===== src/rtl/mem_bank_pipelined.sv =====
// Parametrised single-port memory bank: byte-enable writes, RD_LAT-cycle read pipeline,
// post-reset zero-fill, and out-of-range request flagging.
module mem_bank_pipelined #(
   parameter int DATA_W  = 32,
   parameter int DEPTH   = 16,
   parameter int ADDR_W  = 4,
   parameter int RD_LAT  = 1,
   parameter int INIT_EN = 1
) (
   input  logic                  i_clk,
   input  logic                  i_rst,
   input  logic                  i_EN,
   input  logic                  i_WE,
   input  logic [DATA_W/8-1:0]   i_byte_en,
   input  logic [ADDR_W-1:0]     i_address,
   input  logic [DATA_W-1:0]     i_data_in,
   output logic [DATA_W-1:0]     o_data_out,
   output logic                  o_valid,
   output logic                  o_ready,
   output logic                  o_addr_err,
   output logic                  o_dbg_state
);

   localparam int NB     = DATA_W / 8;
   localparam int IDX_W  = (DEPTH > 1) ? $clog2(DEPTH) : 1;
   localparam int PIPE_N = (RD_LAT > 1) ? RD_LAT - 1 : 1;
   localparam logic [ADDR_W:0]  DEPTH_A  = (ADDR_W + 1)'(DEPTH);
   localparam logic [IDX_W-1:0] LAST_IDX = IDX_W'(DEPTH - 1);

   typedef enum logic {S_INIT = 1'b0, S_READY = 1'b1} state_t;

   state_t            state_q, state_d;
   logic [IDX_W-1:0]  cnt_q, cnt_d;
   logic              fill_we;
   logic              ready_q;

   logic [DATA_W-1:0] mem [DEPTH];
   logic [IDX_W-1:0]  idx;
   logic              in_range, req, rd_req, wr_req, wr_oor;
   logic [DATA_W-1:0] rd_data;
   logic              fin_v, fin_e;
   logic [DATA_W-1:0] fin_d;

   // Handshake: i_EN marks a one-cycle request; it is taken only while o_ready=1 and
   // is silently dropped otherwise. o_valid/o_addr_err are single-cycle pulses, no backpressure.
   assign idx      = i_address[IDX_W-1:0];
   assign in_range = ({1'b0, i_address} < DEPTH_A);
   assign req      = i_EN & ready_q;
   assign rd_req   = req & ~i_WE;
   assign wr_req   = req & i_WE & in_range;
   assign wr_oor   = req & i_WE & ~in_range;
   assign rd_data  = in_range ? mem[idx] : '0;

   always_ff @(posedge i_clk) begin
      if (i_rst) begin
         state_q <= (INIT_EN != 0) ? S_INIT : S_READY;
         cnt_q   <= '0;
         ready_q <= 1'b0;
      end else begin
         state_q <= state_d;
         cnt_q   <= cnt_d;
         ready_q <= (state_d == S_READY);
      end
   end

   always_comb begin
      state_d = state_q;
      cnt_d   = cnt_q;
      fill_we = 1'b0;
      case (state_q)
         S_INIT: begin
            fill_we = 1'b1;
            cnt_d   = cnt_q + 1'b1;
            if (cnt_q == LAST_IDX) state_d = S_READY;
         end
         default: ;
      endcase
   end

   // Fill and user writes never overlap: requests are gated off until the fill finishes.
   always_ff @(posedge i_clk) begin
      if (!i_rst) begin
         if (fill_we) begin
            mem[cnt_q] <= '0;
         end else if (wr_req) begin
            for (int b = 0; b < NB; b++) begin
               if (i_byte_en[b]) mem[idx][8*b +: 8] <= i_data_in[8*b +: 8];
            end
         end
      end
   end

   generate
      if (RD_LAT == 1) begin : g_lat1
         assign fin_v = rd_req;
         assign fin_e = rd_req & ~in_range;
         assign fin_d = rd_data;
      end else begin : g_pipe
         logic [PIPE_N-1:0] v_q, e_q;
         logic [DATA_W-1:0] d_q [PIPE_N];

         always_ff @(posedge i_clk) begin
            if (i_rst) begin
               v_q <= '0;
               e_q <= '0;
            end else begin
               v_q[0] <= rd_req;
               e_q[0] <= rd_req & ~in_range;
               for (int s = 1; s < PIPE_N; s++) begin
                  v_q[s] <= v_q[s-1];
                  e_q[s] <= e_q[s-1];
               end
            end
            d_q[0] <= rd_data;
            for (int s = 1; s < PIPE_N; s++) d_q[s] <= d_q[s-1];
         end

         assign fin_v = v_q[PIPE_N-1];
         assign fin_e = e_q[PIPE_N-1];
         assign fin_d = d_q[PIPE_N-1];
      end
   endgenerate

   // Output stage: the last pipeline slot lands here, so total read latency is RD_LAT.
   always_ff @(posedge i_clk) begin
      if (i_rst) begin
         o_valid    <= 1'b0;
         o_addr_err <= 1'b0;
         o_data_out <= '0;
      end else begin
         o_valid    <= fin_v;
         o_addr_err <= (fin_v & fin_e) | wr_oor;
         if (fin_v) o_data_out <= fin_d;
      end
   end

   assign o_ready     = ready_q;
   assign o_dbg_state = (state_q == S_READY);

endmodule


===== config.mk =====
export PLATFORM = ihp-sg13g2
export DESIGN_NAME = mem_bank_pipelined
export DESIGN_NICKNAME = d
export VERILOG_FILES = /design/src/rtl/mem_bank_pipelined.sv
export SDC_FILE = /design/constraint.sdc
export NUM_CORES = 1
export LEC_CHECK = 0
export BUFFER_PORTS_ARGS = -buffer_cell sg13g2_buf_2
export CAP_MARGIN = 15
export CORE_MARGIN = 22
export CORE_UTILIZATION = 30
export DETAILED_ROUTE_END_ITERATION = 6
export REMOVE_ABC_BUFFERS = 1
export SETUP_SLACK_MARGIN = 0.02
export SYNTH_ARGS = -nofsm -noshare
export SYNTH_HDL_FRONTEND = slang
export SYNTH_SLANG_ARGS = --single-unit

===== constraint.sdc =====
create_clock -name i_clk -period 1.5 [get_ports i_clk]
set_input_delay 0 -clock i_clk [delete_from_list [all_inputs] [get_ports i_clk]]
set_output_delay 0 -clock i_clk [all_outputs]
set_load 0.05 [all_outputs]

==> run metrics, run 1 <==
max-fanout violation count 1; Tapcells 0; Core Box Area 0.162 sq mm; share of layout cells above drive strength 1 15.8%; clock-pin slew on the worst setup and hold paths 0.03 ns; PwrDens 615 mW/mm^2; f_max 699 MHz; Buffers on Ports 78; Tmin final 1.43 ns; largest net degree at the start of global routing 17; CTS tree built; number of inserted diodes 0; GR Layer Usage Metal4 0.271%; kind of critical path flop to flop; DP Worst Slack 0.0524 ns; Hold WS 0.0320 ns; Worst Max-Slew Pin Slew 0.362 ns; design area 0.0573 sq mm; Compound-Gate Fraction of Synth Area 0.923%; GR peak layer Metal2; TritonCTS buffer count 86; CP most frequent cell buf_8; Metal3 global-route usage 9.48%; TritonRoute pass-1 iters 4; Starting Density 30.3%; CTS max path bufs 3; violation count after the first detailed-routing iteration 586; Placed Area 0.0519 sq mm; final WL 90900 microns; Gate Count Post-Synth 1672; failing checks max-fanout violations; setup violators final 0; post-DP HPWL 66600 microns; worst path bufs/invs 4; crit-path max FO 8; Mapped Area 0.0490 sq mm; IR drop worst, VDD 25.5 mV; leakage power total 6950 nW; Hold Crit Class primary input to flop; Slew headroom 85.6%; antenna-violating nets left 0; CP max-delay cell mux2_2; final hold violation count 0; leading area contributor after synthesis dfrbpq_1; overall power 35.2 mW; Vias per Instance 5.98; post-synthesis xor/xnor area fraction 0.0889%; CP required 1.73 ns; Area contributors post-synth dfrbpq_1, mux2_1, mux4_1; critical path's top delay family buffers and inverters; CP Data Arrival Time 1.66 ns; global placement routability congestion 0.479; crit-path max cell delay 0.24 ns; flops & latches, synth 550; crit path launch type flop; vias in the first global route 16282; initial antenna violation count 0; Synth Area per Inst 29.3 sq um; Final #Nets 2471; predominant post-synthesis flop cell dfrbpq_1; Seq/Total Area, Yosys 55.0%; multiplexer area fraction after synthesis 32.1%; DR vias 14577; Util after Layout 35.4%; GRT Metal2 Usage 14.1%; I/O Pins 80; Die Wd 448 microns; Die Ht 448 microns; number of cell rows 106; clk sinks 550; Worst setup EP type flop; main combinational cell family by area after synthesis multiplexers; die area 0.201 sq mm; crit-path cells nand2_2, nor4_2, buf_8, buf_4, mux2_2, buf_1, nor2b_2, buf_8, mux2_1; RSZ-0062 raised after global routing yes; Synth-to-Final Area Change 16.9%; CTS Root Cell buf_16; DR WL/cell 37.3 microns; Clock Skew 0.0202 ns; YS warnings 1; Clock Latency Late Sink 0.35 ns; overall routing resource usage 5.85%; top cell type's share of synthesized area 55.0%; post-synth cell types 30; total grt overflow 0; first-pass GRT wire length 134000 microns; Final Slew Violations 0; Max-Cap Viols 0; htree depth 4; post-route clock period utilization 95.4%; status complete, but fails checks; fin worst setup slack 0.0688 ns; simple-gate share of the synthesized area 3.75%; DR DRC count 0
[repair_timing]
action | CTS | global route
resized for setup | 0 | 4
hold endpoints to repair | 69 | 10
setup buffers | 0 | 29
hold buffers | 25 | 2
endpoints found under the setup margin | 0 | 169
[state kept, by name, indices dropped and copies added (netlist names)]
| register | cells |
|---|---|
| cnt_q | 4 |
| mem | 512 |
| o_data_out | 32 |
| o_ready | 1 |
| o_valid | 1 |
[layout by cell type, fill, tap and decap left out]
cell type and instances:
buf_1 91, nand2_2 62, tiehi 550, mux2_2 16, inv_4 1, buf_4 28, or2_1 2, nor2b_1 3
a21oi_2 1, xor2_1 1, dfrbpq_1 550, inv_2 2, nor4_1 2, buf_8 52, mux2_1 512, nor3_1 13
inv_1 1, nand3_1 4, buf_2 118, nor2_1 21, nand2b_1 9, dlygate4sd3_1 27, and2_1 64, tielo 1
nor2b_2 4, a21oi_1 4, mux4_1 160, buf_16 98, nand2_1 4, a21o_1 32, xnor2_1 2, nor4_2 2
[where the power goes]
part	switching (mW)	total (mW)	internal (mW)
registers	0.0128	19.9	19.9
clock network	4.56	13.9	9.38
logic	0.601	1.34	0.742
total	5.17	35.2	30.0
[Yosys cell counts (5+ instances only)]
cell and number:
buf_8 131, buf_2 27, buf_4 28, nor2_1 21
a21oi_1 5, nand2_2 62, a21o_1 32, nand2b_1 9
mux2_1 512, mux2_2 16, nor3_1 13, buf_1 10
and2_1 64, mux4_1 160, dfrbpq_1 550
[logic make-up after synthesis]
logic type,Yosys count
and+or+nand+nor,190
xor gates and xnor gates,3
other,2
AOI/OAI and AO/OA,37
buffers and inverters,202
DFF,550
muxes,688
[stage by stage]
stage | setup TNS (ns) | cells
after floorplan | -535.05 | 2022
after global placement | 0 | 2283
after detailed placement | 0 | 2283
after CTS | 0 | 2406
after global routing | 0 | 2437
final | 0 | 2437
[layer usage]
layer	up-vias	share of wire, %	wire, microns
Metal5	-	0.011	10
Metal4	8	2.0	1830
Metal3	150	44	40100
Metal2	6773	54	48900
Metal1	7646	-	-
[layout make-up]
cell class	instances	area [sq um]
fill	9708	104000
sequential	550	26900
multi-input combinational	918	18000
clock buffer	97	4400
tie	551	4000
timing repair buffer	317	3850
inverter	3	23.6
clock inverter	1	7.26
[worst paths after layout]
kind,startpoint,end,slack (ns),depth (start not counted)
worst max-delay path,o_ready$_SDFF_PP0_,mem[15][23]$_DFFE_PP_,0.07,9
worst min-delay path,i_data_in[25],mem[5][25]$_DFFE_PP_,0.03,3
worst max register to register,o_ready$_SDFF_PP0_,mem[15][23]$_DFFE_PP_,0.07,9
worst min register to register,o_data_out[29]$_SDFFE_PP0P_,o_data_out[29]$_SDFFE_PP0P_,0.31,1
[worst register-to-register path, stage by stage (launching register included)]
cell,delay (ns)
dfrbpq_1,0.19
nand2_2,0.06
nor4_2,0.14
buf_8,0.13
buf_4,0.12
mux2_2,0.24
buf_1,0.10
nor2b_2,0.06
buf_8,0.11
mux2_1,0.18
Power figures use the tool's default switching activity.
==> run 2: changes to the inputs <==
==> constraint.sdc (replaced) <==
create_clock -name i_clk -period 1.5 [get_ports i_clk]
set_input_delay 0.075 -clock i_clk [delete_from_list [all_inputs] [get_ports i_clk]]
set_output_delay 0.075 -clock i_clk [all_outputs]
set_load 0.05 [all_outputs]
==> run 2 against run 1 <==
The run still ends with max-fanout violations unresolved. Power barely moved. Critical path depth stayed put. Register-to-register slack worse by 0.06 ns. Cell count grew 0.57%. Combinational power hardly changed. Setup slack got worse by 0.057 ns. Via count up 0.66%. Clock skew is 0.0057 ns higher. Non-clock buffer count is 14 higher. Core utilization is 0.11 points higher. Critical path type unchanged. Largest cell class unchanged.
==> run metrics, run 2 (synthesized netlist as in run 1, its figures left out) <==
Final Non-Filler Cells 2451 (+0.57%); status complete, but fails checks; critical path's top delay family buffers and inverters; htree depth 4 (unchanged); max-fanout violation count 1 (unchanged); crit path launch type flop; Final Slew Violations 0 (unchanged); GR peak layer Metal2; failing checks max-fanout violations; CP Data Arrival Time 1.71 ns (+0.05 ns); worst hold stages 3 (unchanged); Metal3 global-route usage 9.85% (+0.38 points); number of inserted diodes 0 (unchanged); Int Pwr 30.0 mW (about the same); CTS tree built; worst path bufs/invs 4 (unchanged); I/O Pins 80 (unchanged); Synth-to-Final Area Change 17.3%; Worst Max-Slew Pin Slew 0.300 ns (-0.0627 ns); Starting Density 30.3% (unchanged); IR drop worst, VDD 11.0 mV (-57%); Final #Nets 2485 (+0.57%); combinational power share 3.8% (about the same); PwrDens 613 mW/mm^2 (-0.28%); post-route clock period utilization 99.2% (+3.8 points); antenna-violating nets left 0 (unchanged); GR Layer Usage Metal4 0.104% (-0.17 points); violation count after the first detailed-routing iteration 590 (+0.68%); max reg flops 512 (unchanged); CP required 1.72 ns (about the same); Placed Cells 2307 (+1.1%); reg2reg setup slack 0.01 ns (-0.06 ns); crit-path max cell delay 0.24 ns (about the same); GRT Metal2 Usage 14.1% (+0.023 points); Slew headroom 88.1% (+2.5 points); Net Sw Frac 14.7% (about the same); most frequent cells in the layout dfrbpq_1, tiehi, mux2_1, mux4_1, buf_2; DR DRC count 0 (unchanged); global placement routability congestion 0.485 (+1.2%); Clock Latency Late Sink 0.35 ns (about the same); leakage power total 6940 nW (-0.20%); Clock Skew 0.0259 ns (+0.00566 ns); number of cell rows 106 (unchanged); TritonCTS buffer count 86 (unchanged); share of layout cells above drive strength 1 17.4% (+1.7 points); fin worst setup slack 0.0114 ns (-0.0574 ns); crit-path cells nand2_2, nor4_2, buf_2, buf_4, mux2_2, buf_1, nand2_2, buf_4, mux2_1; DR WL/cell 37.6 microns (+0.96%); Die Ht 448 microns (unchanged); largest net degree at the start of global routing 17 (unchanged); Vias per Instance 5.99 (about the same); Die Wd 448 microns (unchanged); sequential power share 56.6% (about the same); clock-pin slew on the worst setup and hold paths 0.03 ns (about the same); Sw Pwr 5.17 mW (about the same); design area 0.0574 sq mm (+0.30%); initial antenna violation count 2 (+2); total grt overflow 0 (unchanged); Hold WS 0.0607 ns (+0.0288 ns); first-pass GRT wire length 134000 microns (+0.62%); Core Box Area 0.162 sq mm (unchanged); Worst setup EP type flop; setup violators final 0 (unchanged); DP Worst Slack -0.0849 ns (-0.137 ns); reg2reg end mem[14][0]$_DFFE_PP_; DR vias 14673 (+0.66%); top flop regs mem (512), o_data_out (32), cnt_q (4); final WL 92300 microns (+1.5%); Hold Crit Start i_data_in[13]; kind of critical path flop to flop; clk sinks 550 (unchanged); Tmin final 1.49 ns (+0.0574 ns); vias in the first global route 16333 (+0.31%); Max-Cap Viols 0 (unchanged); worst r2r path cells 9 (unchanged); hold worst-path end mem[11][13]$_DFFE_PP_; CP max-delay cell mux2_2; Placed Area 0.0523 sq mm (+0.75%); Buffers on Ports 78 (unchanged); overall routing resource usage 5.92% (+0.073 points); TritonRoute pass-1 iters 4 (unchanged); RR Startpoint o_ready$_SDFF_PP0_; Clock Power Share 39.6% (about the same); Tapcells 0 (unchanged); post-DP HPWL 66400 microns (-0.39%); die area 0.201 sq mm (unchanged); final hold violation count 0 (unchanged); crit-path max FO 8 (unchanged); Biggest register mem; f_max 672 MHz (-3.9%); RSZ-0062 raised after global routing yes; CTS Root Cell buf_16; CTS max path bufs 3 (unchanged); Hold Crit Class primary input to flop; Crit path depth 9 (unchanged)
run 2: cell types whose count changed in the layout (fill, tap and decap cells not counted), sizes merged:
cell,delta
dlygate4sd3,-12
buf,+26
run 2: per-layer routing:
metal / vias to the layer above / wire length [microns]
Metal1: 7673 / -
Metal2: 6828 / 48800
Metal3: 166 / 41700
Metal4: 6 / 1740
Metal5: - / 41
run 2: area by class of cell:
| class | instances | area [sq um] |
|---|---|---|
| Fill cell | 9719 | 104000 |
| Sequential cell | 550 | 26900 |
| Multi-Input combinational cell | 918 | 18100 |
| Clock buffer | 97 | 4400 |
| Tie cell | 551 | 4000 |
| Timing Repair Buffer | 331 | 4000 |
| Inverter | 3 | 23.6 |
| Clock inverter | 1 | 7.26 |
run 2: worst max-delay path by stage:
stage / startpoint / end / slack [ns]
floorplan: o_ready$_SDFF_PP0_ / mem[15][10]$_DFFE_PP_ / -1.09
global placement: i_EN / mem[13][13]$_DFFE_PP_ / -0.06
detailed placement: i_WE / mem[6][31]$_DFFE_PP_ / -0.08
CTS: o_ready$_SDFF_PP0_ / mem[8][11]$_DFFE_PP_ / 0.02
global route: o_ready$_SDFF_PP0_ / mem[12][13]$_DFFE_PP_ / 0.006
finish: o_ready$_SDFF_PP0_ / mem[14][0]$_DFFE_PP_ / 0.01
run 2: power by group through the flow:
stage	logic (mW)	registers (mW)	clock network, mW
after detailed placement	1.28	20.1	0
after floorplan	0.792	20.1	0
after CTS	1.30	19.9	14.1
final	1.35	19.9	13.9
after global routing	1.44	19.9	14.6
after global placement	1.27	20.1	0
run 2: worst min-delay path: cells and delay by family:
kind | cells | cell delay [ns]
muxes | 1 | 0.11
buffers and inverters | 1 | 0.06
and+or+nand+nor | 1 | 0.09
run 2: repair_timing:
action,in CTS,in global routing
hold endpoints to repair,24,13
hold buffers,11,4
resized for setup,8,21
setup buffers,3,28
pin swaps,3,9
endpoints found under the setup margin,80,129
run 2: per-stage QoR:
step | TNS, ns | utilization, % | power (mW)
after global placement | -4.55 | 32.3 | 21.3
after floorplan | -535.05 | - | 20.9
after global routing | 0 | 35.5 | 35.9
final | 0 | 35.5 | 35.2
after detailed placement | -6.76 | 32.3 | 21.3
after CTS | 0 | 35.2 | 35.3
==> run 3: changes to the inputs <==
--- a/config.mk
+++ b/config.mk
@@ -5,6 +5,7 @@
 export SDC_FILE = /design/constraint.sdc
 export NUM_CORES = 1
 export LEC_CHECK = 0
+export ABC_AREA = 1
 export BUFFER_PORTS_ARGS = -buffer_cell sg13g2_buf_2
 export CAP_MARGIN = 15
 export CORE_MARGIN = 22
@@ -15,3 +16,4 @@
 export SYNTH_ARGS = -nofsm -noshare
 export SYNTH_HDL_FRONTEND = slang
 export SYNTH_SLANG_ARGS = --single-unit
+export TNS_END_PERCENT = 10
==> run 3 against run 2 <==
The run ends with max-fanout violations, negative setup slack unresolved. Synthesized cell count increased by 120%. Clock power about the same. Wire length increased by 49%. Power increased by 3.0%. Sequential power about the same. Sequential cell count unchanged. Fmax decreased by 6.4%. Non-clock buffer count increased by 450. Die area increased by 18%. Core utilization increased by 1.7 points.
==> run metrics, run 3 <==
number of cell rows 117 (+10%); CTS max path bufs 3 (unchanged); post-synth cell types 27 (-10%); Biggest register mem; Mapped Area 0.0590 sq mm (+20%); Tmin final 1.59 ns (+0.101 ns); Die Wd 487 microns (+8.8%); Worst Setup SP i_WE; clk sinks 550 (unchanged); antenna-violating nets left 0 (unchanged); Area contributors post-synth dfrbpq_1, nand2_2, nand3_1; overall routing resource usage 7.47% (+1.5 points); CTS Root Cell buf_16; max reg flops 512 (unchanged); RSZ-0062 raised after global routing yes; Synth-to-Final Area Change 23.8%; crit-path max FO 7 (-1); Int Pwr 30.1 mW (+0.33%); fin worst setup slack -0.0897 ns (-0.101 ns); initial antenna violation count 0 (-2); Clock Skew 0.0152 ns (-0.0106 ns); largest net degree at the start of global routing 17 (unchanged); Worst setup EP type flop; PwrDens 497 mW/mm^2 (-19%); global placement routability congestion 0.475 (-2.1%); failing checks max-fanout violations, negative setup slack; Net Sw Frac 16.9% (+2.2 points); Vias per Instance 5.69 (-5.0%); Hold WS 0.0804 ns (+0.0197 ns); top flop regs mem (512), o_data_out (32), cnt_q (4); Clock Latency Late Sink 0.35 ns (about the same); TritonRoute pass-1 iters 5 (+1); post-route clock period utilization 106% (+6.7 points); CP Data Arrival Time 1.82 ns (+0.11 ns); most frequent cells in the layout nand2_2, nand3_1, tiehi, dfrbpq_1, nand2_1; final hold violation count 0 (unchanged); number of inserted diodes 0 (unchanged); vias in the first global route 27595 (+69%); setup_tns -10.32 ns (-10.32 ns); Seq/Total Area, Yosys 45.7% (-9.3 points); f_max 629 MHz (-6.4%); crit-path cells dlygate4sd3_1, buf_2, nand3_1, a21oi_2, nor2_2, buf_8, nand2_2, nand2_2, buf_1, nand2_2, nor2_2, buf_2, buf_8, buf_2, nand3_1, nand2_2; DR vias 27052 (+84%); total grt overflow 0 (unchanged); predominant post-synthesis flop cell dfrbpq_1; sequential power share 55.0% (-1.6 points); share of layout cells above drive strength 1 32.5% (+15 points); Worst Max-Slew Pin Slew 0.318 ns (+0.0185 ns); RR Startpoint o_ready$_SDFF_PP0_; leading area contributor after synthesis dfrbpq_1; combinational power share 5.8% (+2.0 points); violation count after the first detailed-routing iteration 1436 (+140%); die area 0.238 sq mm (+18%); DP Worst Slack -0.196 ns (-0.111 ns); final WL 138000 microns (+49%); Fill cells 12384 (+27%); I/O Pins 80 (unchanged); Clock Power Share 39.2% (-0.4 points); leakage power total 8200 nW (+18%); crit-path max cell delay 0.38 ns (+0.14 ns); Buffers on Ports 78 (unchanged); first-pass GRT wire length 206000 microns (+53%); TritonCTS buffer count 86 (unchanged); Sw Pwr 6.12 mW (+18%); Final Slew Violations 0 (unchanged); Slew headroom 87.3% (-0.74 points); Hold Crit Class primary input to flop; htree depth 4 (unchanged); Die Ht 487 microns (+8.8%); Hold Crit Start i_data_in[14]; Commonest cells post-synth nand2_2, nand3_1, dfrbpq_1, nand2_1, a21oi_1; Max-Cap Viols 0 (unchanged); max-fanout violation count 1 (unchanged); CP required 1.73 ns (about the same); setup violators final 364 (+364); IR drop worst, VDD 22.5 mV (+100%); CP most frequent cell nand2_2; top-count cell post-synth nand2_2; DR DRC count 0 (unchanged); Core Box Area 0.196 sq mm (+21%); YS warnings 1 (unchanged); Gate Count Post-Synth 3727 (+120%); post-DP HPWL 105000 microns (+59%); top cell type's share of synthesized area 45.7% (-9.3 points); CTS tree built; commonest non-fill, non-tap cell in the layout nand2_2; flops & latches, synth 550 (unchanged); kind of critical path primary input to flop; clock-pin slew on the worst setup and hold paths 0.02 ns (about the same); status complete, but fails checks; crit path launch type primary input; Final #Nets 4790 (+93%); DR WL/cell 29.0 microns (-23%); Tapcells 0 (unchanged); overall power 36.3 mW (+3.0%); Synth Area per Inst 15.8 sq um (-46%); CP max-delay cell dlygate4sd3_1; Starting Density 30.1% (-0.17 points)
-- run 3: cell types whose count changed after synthesis, sizes merged, moves of 160 or more --
cell	delta
a21oi	+220
mux4	-160
nand3	+757
nand2	+1092
buf	+200
mux2	-528
o21ai	+192
-- run 3: cells by family (layout without fill, tap and decap cells) --
| family | Yosys count | in the layout | synth area share (%) |
|---|---|---|---|
| AOI/OAI and AO/OA | 454 | 454 | 7.19 |
| and+or+nand+nor | 2184 | 2184 | 35.1 |
| other | 2 | 551 | 0.0246 |
| buffers and inverters | 537 | 1017 | 12.0 |
| DFF | 550 | 550 | 45.7 |
-- run 3: final timing paths --
path,to,cells after the start,slack [ns]
min,mem[13][14]$_DFFE_PP_,5,0.08
min reg2reg,mem[13][4]$_DFFE_PP_,2,0.28
max reg2reg,mem[5][5]$_DFFE_PP_,12,-0.06
max,mem[9][3]$_DFFE_PP_,16,-0.09
-- run 3: routing by layer --
layer	vias to the layer above	GRT usage (%)	routed length (microns)
Metal3	562	12.3	61800
Metal4	5	0.335	4530
Metal1	14067	-	-
Metal5	-	0.00285	28
Metal2	12418	17.8	71400
-- run 3: worst max-delay path, delay by kind of cell --
| family | cells | cell delay (ns) |
|---|---|---|
| AO/OA/AOI/OAI | 1 | 0.04 |
| buffers and inverters | 7 | 0.99 |
| AND/OR/NAND/NOR | 8 | 0.71 |
-- run 3: stage by stage --
| step | utilization, % | cell area (sq um) | cells |
|---|---|---|---|
| 3_5_place_dp | 34.3 | 67300 | 4621 |
| 5_1_grt | 37.3 | 73000 | 4756 |
| 3_3_place_gp | 34.3 | 67300 | 4619 |
| 4_1_cts | 36.9 | 72400 | 4742 |
| 6_report | 37.3 | 73000 | 4756 |
| 2_1_floorplan | - | 56700 | 3877 |
-- run 3: power groups by stage --
stage	sequential (mW)	clock, mW	combinational, mW
floorplan	20.1	0	0.839
global placement	20.1	0	1.98
detailed placement	20.1	0	1.99
CTS	19.9	14.3	2.05
global route	19.9	14.8	2.30
finish	19.9	14.2	2.11
-- run 3: cell type report --
| class | instances | area [sq um] | share of cell area, % |
|---|---|---|---|
| sequential | 550 | 26900 | 36.9 |
| multi-input combinational | 2638 | 25200 | 34.5 |
| tie | 551 | 4000 | 5.48 |
| inverter | 138 | 782 | 1.07 |
| timing repair buffer | 781 | 11700 | 16.0 |
| clock inverter | 1 | 7.26 | 0.00994 |
| clock buffer | 97 | 4400 | 6.03 |
-- run 3: timing repair --
action                                  4_1_cts  5_1_grt
endpoints found under the hold margin        12        0
endpoints found under the setup margin      462      512
gates resized for setup                      65       81
setup buffers                                17       14
hold buffers                                  7        0
pin swaps                                    57       85
